--- config.mk ---
export PLATFORM = asap7
export DESIGN_NAME = booth_pp_gen
export DESIGN_NICKNAME = d
export VERILOG_FILES = /design/src/rtl/booth_pp_gen.sv
export SDC_FILE = /design/constraint.sdc
export NUM_CORES = 1
export LEC_CHECK = 0
export ABC_AREA = 1
export BUFFER_PORTS_ARGS = -buffer_cell BUFx2_ASAP7_75t_R
export CORE_UTILIZATION = 64
export CORNER = TC
export CTS_CLUSTER_SIZE = 12
export DETAILED_ROUTE_END_ITERATION = 8
export PLACE_DENSITY = 0.95
export SLEW_MARGIN = 30
export SYNTH_ARGS = -nofsm -noshare
export SYNTH_HDL_FRONTEND = slang
export SYNTH_SLANG_ARGS = --single-unit
--- constraint.sdc ---
# times in ps, capacitances in fF
create_clock -name clk -period 550 [get_ports clk]
set_clock_uncertainty 15 [all_clocks]
set_input_delay 137.5 -clock clk [delete_from_list [all_inputs] [get_ports clk]]
set_output_delay 137.5 -clock clk [all_outputs]
set_load 5 [all_outputs]
--- src/rtl/booth_pp_gen.sv ---
// Radix-4 Booth partial-product generator with a two-stage valid/ready pipeline.
// Stage S1 captures the multiplicand and the Booth digit selects.
// Stage S2 holds the partial products and the +1 negation corrections.
// Both stages share one enable, so a stalled output freezes the whole pipeline.
module booth_pp_gen #(
  parameter int MBITS = 12,
  parameter int NBITS = 8
) (
  input  logic                                   clk,
  input  logic                                   rst_n,
  input  logic                                   in_valid,
  output logic                                   in_ready,
  input  logic [MBITS-1:0]                       a_in,
  input  logic [NBITS-1:0]                       b_in,
  output logic                                   out_valid,
  input  logic                                   out_ready,
  output logic [(NBITS/2)*(MBITS+1)-1:0]         pp_bus,
  output logic [(NBITS/2)-1:0]                   neg,
  output logic                                   busy
);

  localparam int NPP = NBITS / 2;
  localparam int PPW = MBITS + 1;

  logic                 en;
  logic                 s1_valid_reg;
  logic [MBITS-1:0]     s1_a_reg;
  logic [NPP-1:0]       s1_one_reg;
  logic [NPP-1:0]       s1_two_reg;
  logic [NPP-1:0]       s1_negsel_reg;
  logic [NPP-1:0]       one_next;
  logic [NPP-1:0]       two_next;
  logic [NPP-1:0]       negsel_next;
  logic [NBITS:0]       b_ext;
  logic [PPW-1:0]       a_ext;
  logic [NPP*PPW-1:0]   pp_next;

  // The pipeline moves only when the output slot is empty or being drained.
  assign en       = !out_valid || out_ready;
  assign in_ready = en;
  assign busy     = s1_valid_reg || out_valid;

  // Implicit b[-1] = 0 appended below the LSB so every digit sees a full triplet.
  assign b_ext = {b_in, 1'b0};
  assign a_ext = {s1_a_reg[MBITS-1], s1_a_reg};

  generate
    for (genvar gi = 0; gi < NPP; gi++) begin : g_digit
      logic [2:0]     trip;
      logic [PPW-1:0] mag;

      // Digit recode: one -> |d|=1, two -> |d|=2, negsel -> d<0 (111 is a plain zero).
      assign trip            = b_ext[2*gi+2 : 2*gi];
      assign one_next[gi]    = trip[1] ^ trip[0];
      assign two_next[gi]    = (trip == 3'b011) || (trip == 3'b100);
      assign negsel_next[gi] = trip[2] & ~(trip[1] & trip[0]);

      // |d|*A in MBITS+1 bits; 2A always fits, including A = -2^(MBITS-1).
      assign mag = s1_one_reg[gi] ? a_ext :
                   (s1_two_reg[gi] ? {s1_a_reg, 1'b0} : '0);

      // Negative digits emit the one's complement; the missing +1 travels on neg.
      assign pp_next[gi*PPW +: PPW] = s1_negsel_reg[gi] ? ~mag : mag;
    end
  endgenerate

  // Stage S1: capture operand A and the recoded Booth selects.
  always_ff @(posedge clk or negedge rst_n) begin
    if (!rst_n) begin
      s1_valid_reg  <= 1'b0;
      s1_a_reg      <= '0;
      s1_one_reg    <= '0;
      s1_two_reg    <= '0;
      s1_negsel_reg <= '0;
    end else if (en) begin
      s1_valid_reg  <= in_valid;
      s1_a_reg      <= a_in;
      s1_one_reg    <= one_next;
      s1_two_reg    <= two_next;
      s1_negsel_reg <= negsel_next;
    end
  end

  // Stage S2: register the partial-product set presented to the CSA tree.
  always_ff @(posedge clk or negedge rst_n) begin
    if (!rst_n) begin
      out_valid <= 1'b0;
      pp_bus    <= '0;
      neg       <= '0;
    end else if (en) begin
      out_valid <= s1_valid_reg;
      pp_bus    <= pp_next;
      neg       <= negsel_next_q();
    end
  end

  // The S2 neg bits are simply the registered negative-digit selects from S1.
  function automatic logic [NPP-1:0] negsel_next_q();
    return s1_negsel_reg;
  endfunction

endmodule

--- asap7_excerpts/config.mk ---
# From asap7/config.mk (excerpt)
# A value set with ?= is a default, which the design's own settings replace.
export DONT_USE_CELLS          = *x1p*_ASAP7* *xp*_ASAP7*
export DONT_USE_CELLS          += SDF* ICG*
export IO_PLACER_H             ?= M4
export IO_PLACER_V             ?= M5
export MIN_ROUTING_LAYER       ?= M2
export MIN_CLK_ROUTING_LAYER   ?= M4
export MAX_ROUTING_LAYER       ?= M7
--- asap7_excerpts/tech.lef ---
# From asap7/lef/asap7_tech_1x_201209.lef (excerpt)
LAYER M2
  TYPE ROUTING ;
  DIRECTION HORIZONTAL ;
  WIDTH 0.018 ;
  PITCH 0.045 0.036 ;
END M2
LAYER M3
  TYPE ROUTING ;
  DIRECTION VERTICAL ;
  PITCH 0.036 ;
  WIDTH 0.018 ;
END M3
LAYER M4
  TYPE ROUTING ;
  DIRECTION HORIZONTAL ;
  PITCH 0.048 ;
  WIDTH 0.024 ;
END M4
LAYER M5
  TYPE ROUTING ;
  DIRECTION VERTICAL ;
  PITCH 0.048 ;
  WIDTH 0.024 ;
END M5
LAYER M6
  TYPE ROUTING ;
  DIRECTION HORIZONTAL ;
  PITCH 0.064 ;
  WIDTH 0.032 ;
END M6
LAYER M7
  TYPE ROUTING ;
  DIRECTION VERTICAL ;
  PITCH 0.064 ;
  WIDTH 0.032 ;
  TYPE ROUTING ;
  DIRECTION VERTICAL ;
END M7
# From asap7/lef/asap7sc7p5t_28_R_1x_220121a.lef (excerpt)
SITE asap7sc7p5t
  CLASS CORE ;
  SIZE 0.054 BY 0.270 ;
END asap7sc7p5t
--- asap7_excerpts/setRC.tcl ---
# From asap7/setRC.tcl (excerpt)
# Resistance in kohm and capacitance in fF, per um of wire. Final timing uses extracted values instead.
set_layer_rc -layer M2 -resistance 4.62311E-02 -capacitance 1.84542E-01
set_layer_rc -layer M3 -resistance 3.63251E-02 -capacitance 1.53955E-01
set_layer_rc -layer M4 -resistance 2.03083E-02 -capacitance 1.89434E-01
set_layer_rc -layer M5 -resistance 1.93005E-02 -capacitance 1.71593E-01
set_layer_rc -layer M6 -resistance 1.18619E-02 -capacitance 1.76146E-01
set_layer_rc -layer M7 -resistance 1.25311E-02 -capacitance 1.47030E-01
set_wire_rc -signal -resistance 3.23151E-02 -capacitance 1.73323E-01
set_wire_rc -clock -resistance 5.13971E-02 -capacitance 1.44549E-01
--- asap7_excerpts/cells.lib ---
/* An excerpt, not the whole library; the values are those that the flow read. Cells: for some kinds
   of gate, the type with the most instances after synthesis (run 1). It also covers part of the
   worst setup path after layout (run 1). Delay tables are given for some arcs of that path, cut to
   the rows and columns near its slews and loads. All files have the units and conditions of the
   first. Everything else is left out. */
/* asap7/lib/NLDM/asap7sc7p5t_AO_RVT_TT_nldm_211120.lib.gz */
library (asap7sc7p5t_AO_RVT_TT_nldm_211120) {
  delay_model : table_lookup;
  capacitive_load_unit (1,ff);
  leakage_power_unit : "1pW";
  time_unit : "1ps";
  voltage_unit : "1V";
  nom_temperature : 25;
  nom_voltage : 0.7;
  operating_conditions (PVT_0P7V_25C) {
    process : 1;
    temperature : 25;
    voltage : 0.7;
  }
  cell (AOI21x1_ASAP7_75t_R) {
    area : 0.11664;
    leakage_power () {
      value : 126.959;
    }
    pin (Y) {
      direction : output;
      function : "(!A1 * !B) + (!A2 * !B)";
      max_capacitance : 23.04;
    }
    pin (A1) {
      direction : input;
      capacitance : 1.11252;
    }
    pin (A2) {
      direction : input;
      capacitance : 0.963289;
    }
    pin (B) {
      direction : input;
      capacitance : 1.13437;
    }
  }
}
/* asap7/lib/NLDM/asap7sc7p5t_INVBUF_RVT_TT_nldm_220122.lib.gz */
library (asap7sc7p5t_INVBUF_RVT_TT_nldm_211120) {
  lu_table_template (delay_template_7x7_x1) {
    variable_1 : input_net_transition;
    variable_2 : total_output_net_capacitance;
  }
  cell (BUFx2_ASAP7_75t_R) {
    area : 0.0729;
    pin (Y) {
      direction : output;
      function : "A";
      max_capacitance : 92.16;
      timing () {
        related_pin : "A";
        timing_sense : positive_unate;
        timing_type : combinational;
        cell_rise (delay_template_7x7_x1) {
          index_1 ("20, 40");
          index_2 ("2.88, 5.76");
          values ( \
            "25.515, 31.5351", \
            "31.04, 37.1229" \
          );
        }
      }
    }
    pin (A) {
      direction : input;
      capacitance : 0.534279;
    }
  }
  cell (INVx1_ASAP7_75t_R) {
    area : 0.04374;
    leakage_power () {
      value : 51.1588;
    }
    pin (Y) {
      direction : output;
      function : "!A";
      max_capacitance : 46.08;
    }
    pin (A) {
      direction : input;
      capacitance : 0.619928;
    }
  }
  cell (INVx2_ASAP7_75t_R) {
    area : 0.05832;
    pin (Y) {
      direction : output;
      function : "!A";
      max_capacitance : 92.16;
      timing () {
        related_pin : "A";
        timing_sense : negative_unate;
        timing_type : combinational;
        cell_rise (delay_template_7x7_x1) {
          index_1 ("20, 40, 80, 160");
          index_2 ("1.44, 2.88");
          values ( \
            "11.0707, 14.8192", \
            "14.8689, 20.0835", \
            "20.0249, 27.2426", \
            "27.0267, 36.9854" \
          );
        }
      }
    }
    pin (A) {
      direction : input;
      capacitance : 1.19281;
    }
  }
}
/* asap7/lib/NLDM/asap7sc7p5t_SEQ_RVT_TT_nldm_220123.lib */
library (asap7sc7p5t_SEQ_RVT_TT_nldm_220123) {
  lu_table_template (delay_template_7x7) {
    variable_1 : input_net_transition;
    variable_2 : total_output_net_capacitance;
  }
  cell (DFFASRHQNx1_ASAP7_75t_R) {
    area : 0.37908;
    leakage_power () {
      value : 288.555;
    }
    pin (QN) {
      direction : output;
      function : "IQN";
      max_capacitance : 46.08;
      timing () {
        related_pin : "CLK";
        timing_sense : non_unate;
        timing_type : rising_edge;
        cell_rise (delay_template_7x7) {
          index_1 ("20, 40");
          index_2 ("5.76, 11.52");
          values ( \
            "84.197, 108.496", \
            "89.7751, 114.05" \
          );
        }
      }
    }
    pin (CLK) {
      direction : input;
      capacitance : 0.462899;
    }
    pin (D) {
      direction : input;
      capacitance : 0.561679;
    }
    pin (RESETN) {
      direction : input;
      capacitance : 0.73979;
    }
    pin (SETN) {
      direction : input;
      capacitance : 1.07945;
    }
    ff (IQN,IQNN) {
      clear : "!SETN";
      clocked_on : "CLK";
      next_state : "!D";
      preset : "!RESETN";
    }
  }
}
/* asap7/lib/NLDM/asap7sc7p5t_SIMPLE_RVT_TT_nldm_211120.lib.gz */
library (asap7sc7p5t_SIMPLE_RVT_TT_nldm_211120) {
  lu_table_template (delay_template_7x7_x1) {
    variable_1 : input_net_transition;
    variable_2 : total_output_net_capacitance;
  }
  cell (NAND2x1_ASAP7_75t_R) {
    area : 0.08748;
    leakage_power () {
      value : 91.2355;
    }
    pin (Y) {
      direction : output;
      function : "(!A) + (!B)";
      max_capacitance : 46.08;
    }
    pin (A) {
      direction : input;
      capacitance : 0.990183;
    }
    pin (B) {
      direction : input;
      capacitance : 0.990331;
    }
  }
  cell (NOR2x1_ASAP7_75t_R) {
    area : 0.08748;
    leakage_power () {
      value : 82.0628;
    }
    pin (Y) {
      direction : output;
      function : "(!A * !B)";
      max_capacitance : 46.08;
    }
    pin (A) {
      direction : input;
      capacitance : 1.00136;
    }
    pin (B) {
      direction : input;
      capacitance : 1.01718;
    }
  }
  cell (NOR2x2_ASAP7_75t_R) {
    area : 0.1458;
    pin (Y) {
      direction : output;
      function : "(!A * !B)";
      max_capacitance : 92.16;
      timing () {
        related_pin : "A";
        timing_sense : negative_unate;
        timing_type : combinational;
        cell_fall (delay_template_7x7_x1) {
          index_1 ("40, 80");
          index_2 ("5.76, 11.52, 23.04, 46.08");
          values ( \
            "27.9938, 37.7915, 56.8479, 94.0475", \
            "37.7358, 50.7992, 71.1425, 108.77" \
          );
        }
      }
    }
    pin (A) {
      direction : input;
      capacitance : 1.93079;
    }
    pin (B) {
      direction : input;
      capacitance : 2.05083;
    }
  }
}
# ---- Word-level counts from Yosys, hierarchy flattened
# Index checks and enable logic that the tools add are counted.
dict set report classes {
  n_eq_ne 7
  n_mux 12
  bitwise_logic 16
  reduce_logical 6
}
# cell count
set op_table {}
lappend op_table {{13-bit 2-to-1 mux} 12}
lappend op_table {{13-bit NOT} 4}
lappend op_table {{3-bit by 2-bit equality test with 1-bit output, second input constant} 3}
lappend op_table {{3-bit equality test, second input constant} 3}
lappend op_table {{1-bit bitwise AND} 6}
lappend op_table {{1-bit logical OR} 5}
lappend op_table {{1-bit NOT} 3}
lappend op_table {{1-bit bitwise XOR} 3}
lappend op_table {{2-bit equality test, second input constant} 1}
lappend op_table {{1-bit logical NOT} 1}
dict set report word_totals {
  reg_bits 82
  inputBits 24
  out_inout_bits 59
  wordCells 49
}

# ---- Logic depth before layout (Yosys ltp)
# Gate-level depths: netlist (run 1).
dict set report logic_depth {
  word_depth 4
  mapped_depth 7
  depth_no_buf 5
}

# ---- Worst setup path after synthesis (run 1)
# Ideal clock, no wire load.
dict set report synth_path {
  path_kind {input port to output port}
  startpoint {input port out_ready}
  endpoint {output port in_ready}
  t_arrival_ps 222.0
  t_required_ps 397.5
  setup_slack_ps 175.5
  cell_stages 3
  path_buffers 1
  path_cell_list {NOR2x2 -> INVx2 -> BUFx4f}
}
dict set report synth_via {
  elab_chain_len 1
}
# item line
set synth_rtl {}
lappend synth_rtl {{from (decl)} 16} ;# input logic out_ready,
lappend synth_rtl {{1-bit logical OR} 39} ;# assign en = !out_valid || out_ready;
lappend synth_rtl {{to (decl)} 12} ;# output logic in_ready,
# No other way between the ends.

# ---- Worst setup path in the final report (run 1)
dict set report layout_path {
  startpoint {register out_valid}
  endpoint {output port in_ready}
}
dict set report layout_via {
  elab_chain_len 2
}
# item line
set layout_rtl {}
lappend layout_rtl {{from (decl)} 15} ;# output logic out_valid,
lappend layout_rtl {{from (signal assigned)} 91} ;# out_valid <= s1_valid_reg;
lappend layout_rtl {{1-bit logical NOT} 39}
lappend layout_rtl {{1-bit logical OR} 39}
# No other way between the ends.

# ---- Use of the excerpt's cells after synthesis (run 1)
# cell count total_area_um2
set synth_cells_by_type {}
lappend synth_cells_by_type {NOR2x1 150 13.122}
lappend synth_cells_by_type {AOI21x1 101 11.781}
lappend synth_cells_by_type {DFFASRHQNx1 82 31.085}
lappend synth_cells_by_type {INVx1 78 3.412}
lappend synth_cells_by_type {NAND2x1 63 5.511}
lappend synth_cells_by_type {BUFx2 30 2.187}
lappend synth_cells_by_type {NOR2x2 5 0.729}
lappend synth_cells_by_type {INVx2 1 0.058}
lappend synth_cells_by_type {{other types (13)} 170 17.554}
lappend synth_cells_by_type {total 680 85.439}

# ---- Slew, load and delay along the final worst setup path (run 1)
# Extracted parasitics: loads include the wires, and delays are computed at the effective capacitance, not at the whole load.
dict set report layout_path_start {
  path_kind {flip-flop to output port}
  launch_clk_at_ps 64.7
}
# cell arc edges input_wire_delay_ps input_slew_ps fanout load_fF cell_delay_ps out_arrival_ps
set layout_arcs {}
lappend layout_arcs {DFFASRHQNx1 CLK->QN rise->rise 0.0 24.1 6 6.18 86.8 151.5}
lappend layout_arcs {NOR2x2 A->Y rise->fall 0.7 68.6 19 15.62 53.0 205.2}
lappend layout_arcs {INVx2 A->Y fall->rise 0.7 71.2 2 1.31 18.2 224.1}
lappend layout_arcs {BUFx2 A->Y rise->rise 0.1 20.9 1 5.21 30.4 254.7}
dict set report layout_path_end {
  t_arrival_ps 255.1
  t_required_ps 397.5
  setup_slack_ps 142.4
}

==> flow_summary.yaml, run 1 <==
status:
  status: "finished clean"
placed_design:
  gp_congestion: 0.538
  dp_cells: 884
  placed_area_um2: 93.7
  port_buffers: 82
  place_hpwl_um: 1210
  pre_cts_slack_ps: 144
logic_synthesis:
  synth_area_leaders: "DFFASRHQNx1, NOR2x1, AOI21x1, NAND2x1, OAI21x1"
  netlist_area_um2: 85.4
  synth-seq-cells: 82
  synth_seq_area_share_pct: 36.4
  synth_flop_cell: "DFFASRHQNx1"
  netlist_instances: 680
  yosysWarnings: 1
  synth.avg_cell_area_um2: 0.126
  yosys.area.top_type: "DFFASRHQNx1"
  async_reset_ff_share_pct: 100
  synth.distinct_cells: 21
  synth_top_cell_area_share_pct: 36.4
critical_path:
  path_delay_family: "flip-flops"
  cpPeakStageDelay_ps: 87
  cpMaxStageDelayCell: "DFFASRHQNx1"
  r2r_cells: 5
  timing.rr.end: "pp_bus[49]$_DFFE_PN0P_"
  crit_buf_inv: 2
  endpoint: "in_ready"
  r2r-start: "out_valid$_DFFE_PN0P_"
  regToRegSetupSlack_ps: 207
  cp_max_fo: 19
  critPathLaunchType: "flip-flop"
  path_cells: "NOR2x2, INVx2, BUFx2"
  cp-end-kind: "output pin"
  crit_path_start: "out_valid$_DFFE_PN0P_"
  cp.required_ps: 398
  critPathKind: "flip-flop to output pin"
  cp.depth: 3
  critPathArrivalTime_ps: 255
routing:
  vias_per_cell: 6.57
  drc: 0
  wl_m3_um: 890
  wl_per_cell_um: 1.85
  dr.pass1.iters: 4
  first_iter_violations: 167
  routed-wl-m4_um: 189
  wirelength_um: 1660
  m2_length_um: 537
  via_count: 5913
  postRouteAntennaNets: 0
cts:
  cts_tree: "done"
  htree_levels: 3
  cts_sinks: 82
  clk_path_buf_depth: 2
  cts_made_buffers: 9
  ctsResizeCount: 0
  postCtsSetupRepairBufs: 0
  cts_root_buffer: "BUFx4"
  clock_latency_ps: 65
  cts_hold_buf: 0
  clkTransAtPathRegs_ps: 26
sta:
  layout_setup_ws_ps: 142
  rsz0062_at_grt: "false"
  fin_crit_ps: 408
  maxSlewHeadroom_pct: 36.7
  worstMarginPinSlew_ps: 203
  drv_slew: 0
  max_freq_mhz: 2450
  hold_violations: 0
  final.setup.tns_ps: 0
  setup_viol: 0
  fin_crit_sh_pct: 74.1
global_route:
  grt_usage_pct: 11.8
  grt_pass1_vias: 5765
  grt_max_degree: 43
  grt_pass1_wl_um: 2740
  grt-ovfl-total: 0
die:
  coreArea_um2: 130
  die_width_um: 13.6
  die_area_um2: 184
  dieHeight_um: 13.6
  ios: 83
  start_util_pct: 65.5
  row_count: 42
final_layout:
  n_antenna_cell: 0
  largest_register_ffs: 52
  final_cells: 900
  area_growth_pct: 11.7
  n_fill_cell: 609
  fin_area_um2: 95.4
  multi_input_area_um2: 46.1
  layout_commonest_cell: "NOR2x1"
  layout-drive-gt1-share_pct: 22.3
  regArea_um2: 31.1
  nNetsFinal: 835
  final_core_util_pct: 73.2
  most-common-layout-cells: "NOR2x1, AOI21x1, BUFx2"
power_and_ir_drop:
  peakVddDrop_mv: 2.57
  p_leak_nw: 60.8
  p_per_area_mw_per_mm2: 7230
hold_path:
  hold_path_class: "flip-flop to flip-flop"
flow_run:
  cap_violations: 0
-- metrics by stage --
step	hold WS, ps	total power, W
2_1_floorplan	52.7	0.000522
3_3_place_gp	54.9	0.000575
3_5_place_dp	55.0	0.000583
4_1_cts	54.7	0.000692
5_1_grt	56.0	0.000714
6_report	54.1	0.000690
-- layout make-up --
| type | instances | area share [%] |
|---|---|---|
| Sequential cell | 82 | 32.6 |
| Clock buffer | 15 | 1.70 |
| Timing Repair Buffer | 92 | 7.36 |
| Multi-Input combinational cell | 465 | 48.3 |
| Tap cell | 84 | 2.57 |
| Tie cell | 82 | 3.76 |
| Inverter | 79 | 3.64 |
| Clock inverter | 1 | 0.0764 |
-- worst min path at each step --
stage                                         endpoint                         start  slack [ps]  cells after the start
after floorplan           s1_negsel_reg[2]$_DFFE_PN0P_  s1_negsel_reg[2]$_DFFE_PN0P_          53                      1
after global placement              neg[0]$_DFFE_PN0P_            neg[0]$_DFFE_PN0P_          55                      2
after detailed placement            neg[3]$_DFFE_PN0P_            neg[3]$_DFFE_PN0P_          55                      2
after CTS                           neg[0]$_DFFE_PN0P_            neg[0]$_DFFE_PN0P_          55                      2
after global routing                neg[3]$_DFFE_PN0P_            neg[3]$_DFFE_PN0P_          56                      2
final                               neg[0]$_DFFE_PN0P_            neg[0]$_DFFE_PN0P_          54                      2
-- cell families after synthesis --
kind of cell    Yosys count  share of synthesized area [%]
flops                    82                           36.4
xor+xnor                  7                           1.31
buf+inv                 132                           9.59
other cells               1                         0.0512
simple gates            272                           28.2
compound gates          186                           24.5
-- report_power, final --
part           total (W)  switching [W]  internal, W
Combinational   0.000326       0.000213     0.000113
Clock           0.000112      0.0000593    0.0000524
Sequential      0.000253      0.0000468     0.000206
Total           0.000690       0.000319     0.000371
-- per-layer routing --
| metal | global-route usage (%) | up-vias | part of all wire [%] |
|---|---|---|---|
| M1 | - | 2280 | - |
| M2 | 25.3 | 3163 | 32 |
| M3 | 25.3 | 418 | 53 |
| M4 | 3.67 | 52 | 11 |
| M5 | 3.32 | 0 | 2.8 |
| M6 | 0 | 0 | 0 |
| M7 | 0 | - | 0 |
-- worst register-to-register path: stages (launching register included) --
cell and delay (ps):
DFFASRHQNx1 87, NOR2x2 54, BUFx3 61, NOR2x2 67
AOI21x1 27, NAND2x1 15
-- synth_stat cells (5+ instances only) --
| library cell | count |
|---|---|
| NOR2x1 | 150 |
| AOI21x1 | 101 |
| DFFASRHQNx1 | 82 |
| INVx1 | 78 |
| NAND2x1 | 63 |
| AND2x2 | 54 |
| OAI21x1 | 47 |
| BUFx2 | 30 |
| AO21x1 | 27 |
| BUFx3 | 15 |
| OA21x2 | 7 |
| BUFx6f | 5 |
| NOR2x2 | 5 |
(Power assumes the default switching activity.)
==> inputs of run 2 (changes only) <==
- ABC_AREA: 1 -> 0
- CORE_UTILIZATION: 64 -> 58
- PLACE_DENSITY: 0.95 -> 0.89
- clock period: 550 -> 375 ps (I/O delays scaled with it)
==> flow_summary.yaml, run 2 <==
routing:
  drc: 0
  dr.pass1.iters: 4
  wl_per_cell_um: 2.15
  via_count: 5369
  wirelength_um: 1530
  vias_per_cell: 7.54
  first_iter_violations: 206
  postRouteAntennaNets: 0
cts:
  clock_latency_ps: 64
  clk_path_buf_depth: 2
  cts_made_buffers: 9
  cts_sinks: 82
  htree_levels: 3
  postCtsSetupRepairBufs: 0
  clkTransAtPathRegs_ps: 25
  cts_tree: "done"
  cts_root_buffer: "BUFx4"
  ctsResizeCount: 0
  cts_hold_buf: 0
sta:
  worstMarginPinSlew_ps: 161
  hold_violations: 0
  rsz0062_at_grt: "false"
  final.setup.tns_ps: 0
  maxSlewHeadroom_pct: 49.5
  max_freq_mhz: 2810
  fin_crit_ps: 356
  drv_slew: 0
  timing.hold.ws_ps: 29.2
  setup_viol: 0
  fin_crit_sh_pct: 95.0
die:
  die_area_um2: 177
  dieHeight_um: 13.3
  coreArea_um2: 125
  start_util_pct: 59.5
  die_width_um: 13.3
  ios: 83
  row_count: 41
flow_run:
  cap_violations: 0
final_layout:
  most-common-layout-cells: "OAI21x1, BUFx2, DFFASRHQNx1, TIEHIx1, INVx1"
  n_antenna_cell: 0
  nNetsFinal: 649
  layout-drive-gt1-share_pct: 35.9
  largest_register_ffs: 52
  n_fill_cell: 635
  fin_area_um2: 82.3
  layout_commonest_cell: "OAI21x1"
  final_core_util_pct: 65.9
  area_growth_pct: 10.7
logic_synthesis:
  yosysWarnings: 1
  synth_top_cell_area_share_pct: 41.8
  synth.distinct_cells: 27
  synth_area_leaders: "DFFASRHQNx1, OAI21x1, AO221x2, OA211x2, INVx1"
  ys_top_cells_by_count: "OAI21x1, DFFASRHQNx1, INVx1, OA211x2, AO221x2"
  synth.avg_cell_area_um2: 0.148
  synth-seq-cells: 82
  netlist_instances: 501
  synth.most_common_cell: "OAI21x1"
  netlist_area_um2: 74.3
  synth_seq_area_share_pct: 41.8
  synth_flop_cell: "DFFASRHQNx1"
  async_reset_ff_share_pct: 100
  yosys.area.top_type: "DFFASRHQNx1"
critical_path:
  critPathLaunchType: "flip-flop"
  path_delay_family: "flip-flops"
  path_cells: "NOR2x2, INVx2, BUFx2"
  crit_buf_inv: 2
  cpMaxStageDelayCell: "DFFASRHQNx1"
  cp_max_fo: 11
  regToRegSetupSlack_ps: 65
  cp-end-kind: "output pin"
  cp.required_ps: 266
  critPathArrivalTime_ps: 248
  critPathKind: "flip-flop to output pin"
  cpPeakStageDelay_ps: 91
global_route:
  grt_busiest_layer: "M2"
  grt_pass1_vias: 4926
  grt_use_m3_pct: 22.8
  grtUsagem2_pct: 23.9
  grt-ovfl-total: 0
  grt_pass1_wl_um: 2460
  grt_max_degree: 38
  grtUsagem4_pct: 2.46
  grt_usage_pct: 10.7
hold_path:
  hold_path_class: "primary input to async pin"
status:
  status: "finished clean"
placed_design:
  place_hpwl_um: 1130
  port_buffers: 82
  placed_area_um2: 80.7
  gp_congestion: 0.575
power_and_ir_drop:
  p_per_area_mw_per_mm2: 12100
  peakVddDrop_mv: 7.30
  power_w: 0.000994
  p_leak_nw: 49.4
run 2: cell count changes in the layout (fill, tap and decap cells not counted), moves of 8 or more:
cell,before,now
AND3x1,0,10
OA211x2,0,44
NAND2x1,63,9
OAI21x1,47,95
NOR2x1,150,6
AND2x2,54,15
AO221x1,0,8
AOI21x1,101,4
AO221x2,0,36
run 2: final timing paths:
| check | from | endpoint | cells past startpoint |
|---|---|---|---|
| setup / recovery | out_valid$_DFFE_PN0P_ | in_ready | 3 |
| hold / removal | rst_n | s1_one_reg[2]$_DFFE_PN0P_ | 1 |
| setup reg to reg | out_valid$_DFFE_PN0P_ | pp_bus[21]$_DFFE_PN0P_ | 4 |
| hold reg to reg | neg[1]$_DFFE_PN0P_ | neg[1]$_DFFE_PN0P_ | 1 |
| max in group asynchronous | rst_n | s1_negsel_reg[1]$_DFFE_PN0P_ | 2 |
| min in group clk | a_in[11] | s1_a_reg[11]$_DFFE_PN0P_ | 2 |
run 2: where the power goes:
| group | total, W | switching, W | internal (W) |
|---|---|---|---|
| logic | 0.000477 | 0.000291 | 0.000186 |
| registers | 0.000365 | 0.0000513 | 0.000314 |
| clock network | 0.000152 | 0.0000901 | 0.0000622 |
| total | 0.000994 | 0.000432 | 0.000562 |
run 2: metal layers:
layer	up-vias	wire length [um]
M1	1917	-
M2	2936	486
M3	454	802
M4	62	185
M5	0	53
M6	0	0
M7	-	0
run 2: logic make-up (layout without fill, tap and decap cells):
family / Yosys count / in the layout / synth area share, %
other: 1 / 82 / 0.0588
and+or+nand+nor: 47 / 47 / 5.61
AOI/OAI and AO/OA: 228 / 228 / 37.5
DFF: 82 / 82 / 41.8
buffers and inverters: 136 / 184 / 13.5
xor gates and xnor gates: 7 / 7 / 1.51
run 2: stage by stage:
| step | std cells | setup WS [ps] |
|---|---|---|
| 3_5_place_dp | 696 | 52.1 |
| 6_report | 712 | 18.6 |
| 2_1_floorplan | 582 | 97.9 |
| 4_1_cts | 712 | 19.2 |
| 3_3_place_gp | 696 | 59.8 |
| 5_1_grt | 712 | 7.60 |
run 2: final cells by class:
cell class | instances | area, um2 | area share (%)
Sequential cell | 82 | 31.1 | 37.8
Inverter | 76 | 3.37 | 4.09
Timing Repair Buffer | 92 | 7.09 | 8.61
Clock buffer | 12 | 1.24 | 1.51
Clock inverter | 4 | 0.321 | 0.390
Multi-Input combinational cell | 282 | 33.2 | 40.4
Tap cell | 82 | 2.39 | 2.91
Tie cell | 82 | 3.59 | 4.36
==> inputs of run 3 (changes only) <==
- BUFFER_PORTS_ARGS: -buffer_cell BUFx2_ASAP7_75t_R -> -buffer_cell BUFx4_ASAP7_75t_R
- TNS_END_PERCENT: default -> 30
==> flow_summary.yaml, run 3 (same netlist as run 2, synthesis figures left out) <==
global_route:
  grt_max_degree: 89
  grt_pass1_wl_um: 2390
  grt_pass1_vias: 4775
  grt_usage_pct: 10.4
  grt-ovfl-total: 0
cts:
  cts_sinks: 82
  cts_root_buffer: "BUFx4"
  htree_levels: 3
  clkTransAtPathRegs_ps: 23
  cts_tree: "done"
  clk_path_buf_depth: 2
  cts_hold_buf: 0
  clock_latency_ps: 63
  ctsResizeCount: 0
  cts_made_buffers: 9
  postCtsSetupRepairBufs: 0
status:
  status: "finished clean"
critical_path:
  cp.required_ps: 266
  cp-end-kind: "output pin"
  cp_max_fo: 8
  critPathKind: "flip-flop to output pin"
  critPathArrivalTime_ps: 223
  critPathLaunchType: "flip-flop"
  crit_path_start: "out_valid$_DFFE_PN0P_"
  r2r-start: "out_valid$_DFFE_PN0P_"
die:
  die_area_um2: 177
  die_width_um: 13.3
  ios: 83
  row_count: 41
  dieHeight_um: 13.3
  start_util_pct: 59.5
  coreArea_um2: 125
sta:
  rsz0062_at_grt: "false"
  fin_crit_ps: 332
  timing.hold.ws_ps: 9.50
  worstMarginPinSlew_ps: 163
  final.setup.tns_ps: 0
  maxSlewHeadroom_pct: 49.0
  fin_crit_sh_pct: 88.5
  drv_slew: 0
  max_freq_mhz: 3010
  hold_violations: 0
  setup_viol: 0
power_and_ir_drop:
  p_per_area_mw_per_mm2: 12000
  peakVddDrop_mv: 7.08
  power_w: 0.00103
  p_leak_nw: 54.8
routing:
  wirelength_um: 1490
  first_iter_violations: 171
  dr.pass1.iters: 4
  postRouteAntennaNets: 0
  via_count: 5276
  wl_per_cell_um: 2.11
  vias_per_cell: 7.47
  drc: 0
placed_design:
  port_buffers: 82
  place_hpwl_um: 1070
  dp_cells: 692
  gp_congestion: 0.576
final_layout:
  final_cells: 706
  layout-drive-gt1-share_pct: 35.3
  layout_commonest_cell: "OAI21x1"
  nNetsFinal: 647
  area_growth_pct: 14.5
  most-common-layout-cells: "OAI21x1, BUFx4, DFFASRHQNx1, TIEHIx1, INVx1"
  final_core_util_pct: 68.1
  n_antenna_cell: 0
  largest_register_ffs: 52
flow_run:
  cap_violations: 0
hold_path:
  hold_path_class: "primary input to async pin"
## run 3: changes by cell type in the layout (fill, tap and decap cells not counted), sizes merged
| cell | change |
|---|---|
| INV | -4 |
| BUF | -2 |
## run 3: critical path: stages (launching register included)
cell and delay, ps:
DFFASRHQNx1 90, NOR2x2 27, INVx2 12, BUFx4 29
## run 3: stage by stage
step	area, um2	setup slack, ps
6_report	85.1	43.1
5_1_grt	85.1	34.7
4_1_cts	84.2	41.5
3_5_place_dp	82.9	52.5
3_3_place_gp	82.9	56.5
2_1_floorplan	77.9	97.9
## run 3: area by class of cell
cell class,count,area [um2]
Timing Repair Buffer,90,10.1
Tie cell,82,3.59
Tap cell,82,2.39
Inverter,76,3.37
Multi-Input combinational cell,282,33.2
Sequential cell,82,31.1
Clock buffer,12,1.37
Fill cell,646,39.8
## run 3: per-layer routing
metal | vias up | GRT usage, % | share of wire [%] | routed length [um]
M1 | 1909 | - | - | -
M2 | 2867 | 23.8 | 34 | 502
M3 | 443 | 22.0 | 52 | 770
M4 | 57 | 2.13 | 11 | 171
M5 | 0 | 3.01 | 3.0 | 44
M6 | 0 | 0 | 0 | 0
M7 | - | 0 | 0 | 0
## run 3: where the power goes
part           switching (W)  leakage, nW  total [W]  internal, W
Combinational       0.000289         38.9   0.000514     0.000225
Clock              0.0000788         1.69   0.000145    0.0000659
Sequential         0.0000524         14.2   0.000366     0.000314
Total               0.000420         54.8    0.00103     0.000605
## run 3: final timing paths
kind,to,slack (ps),depth (start not counted)
setup reg to reg,pp_bus[8]$_DFFE_PN0P_,68,4
hold / removal,s1_negsel_reg[2]$_DFFE_PN0P_,9,1
min in group clk,s1_valid_reg$_DFFE_PN0P_,41,2
hold reg to reg,neg[0]$_DFFE_PN0P_,43,1
max in group asynchronous,s1_a_reg[5]$_DFFE_PN0P_,236,3
setup / recovery,in_ready,43,3
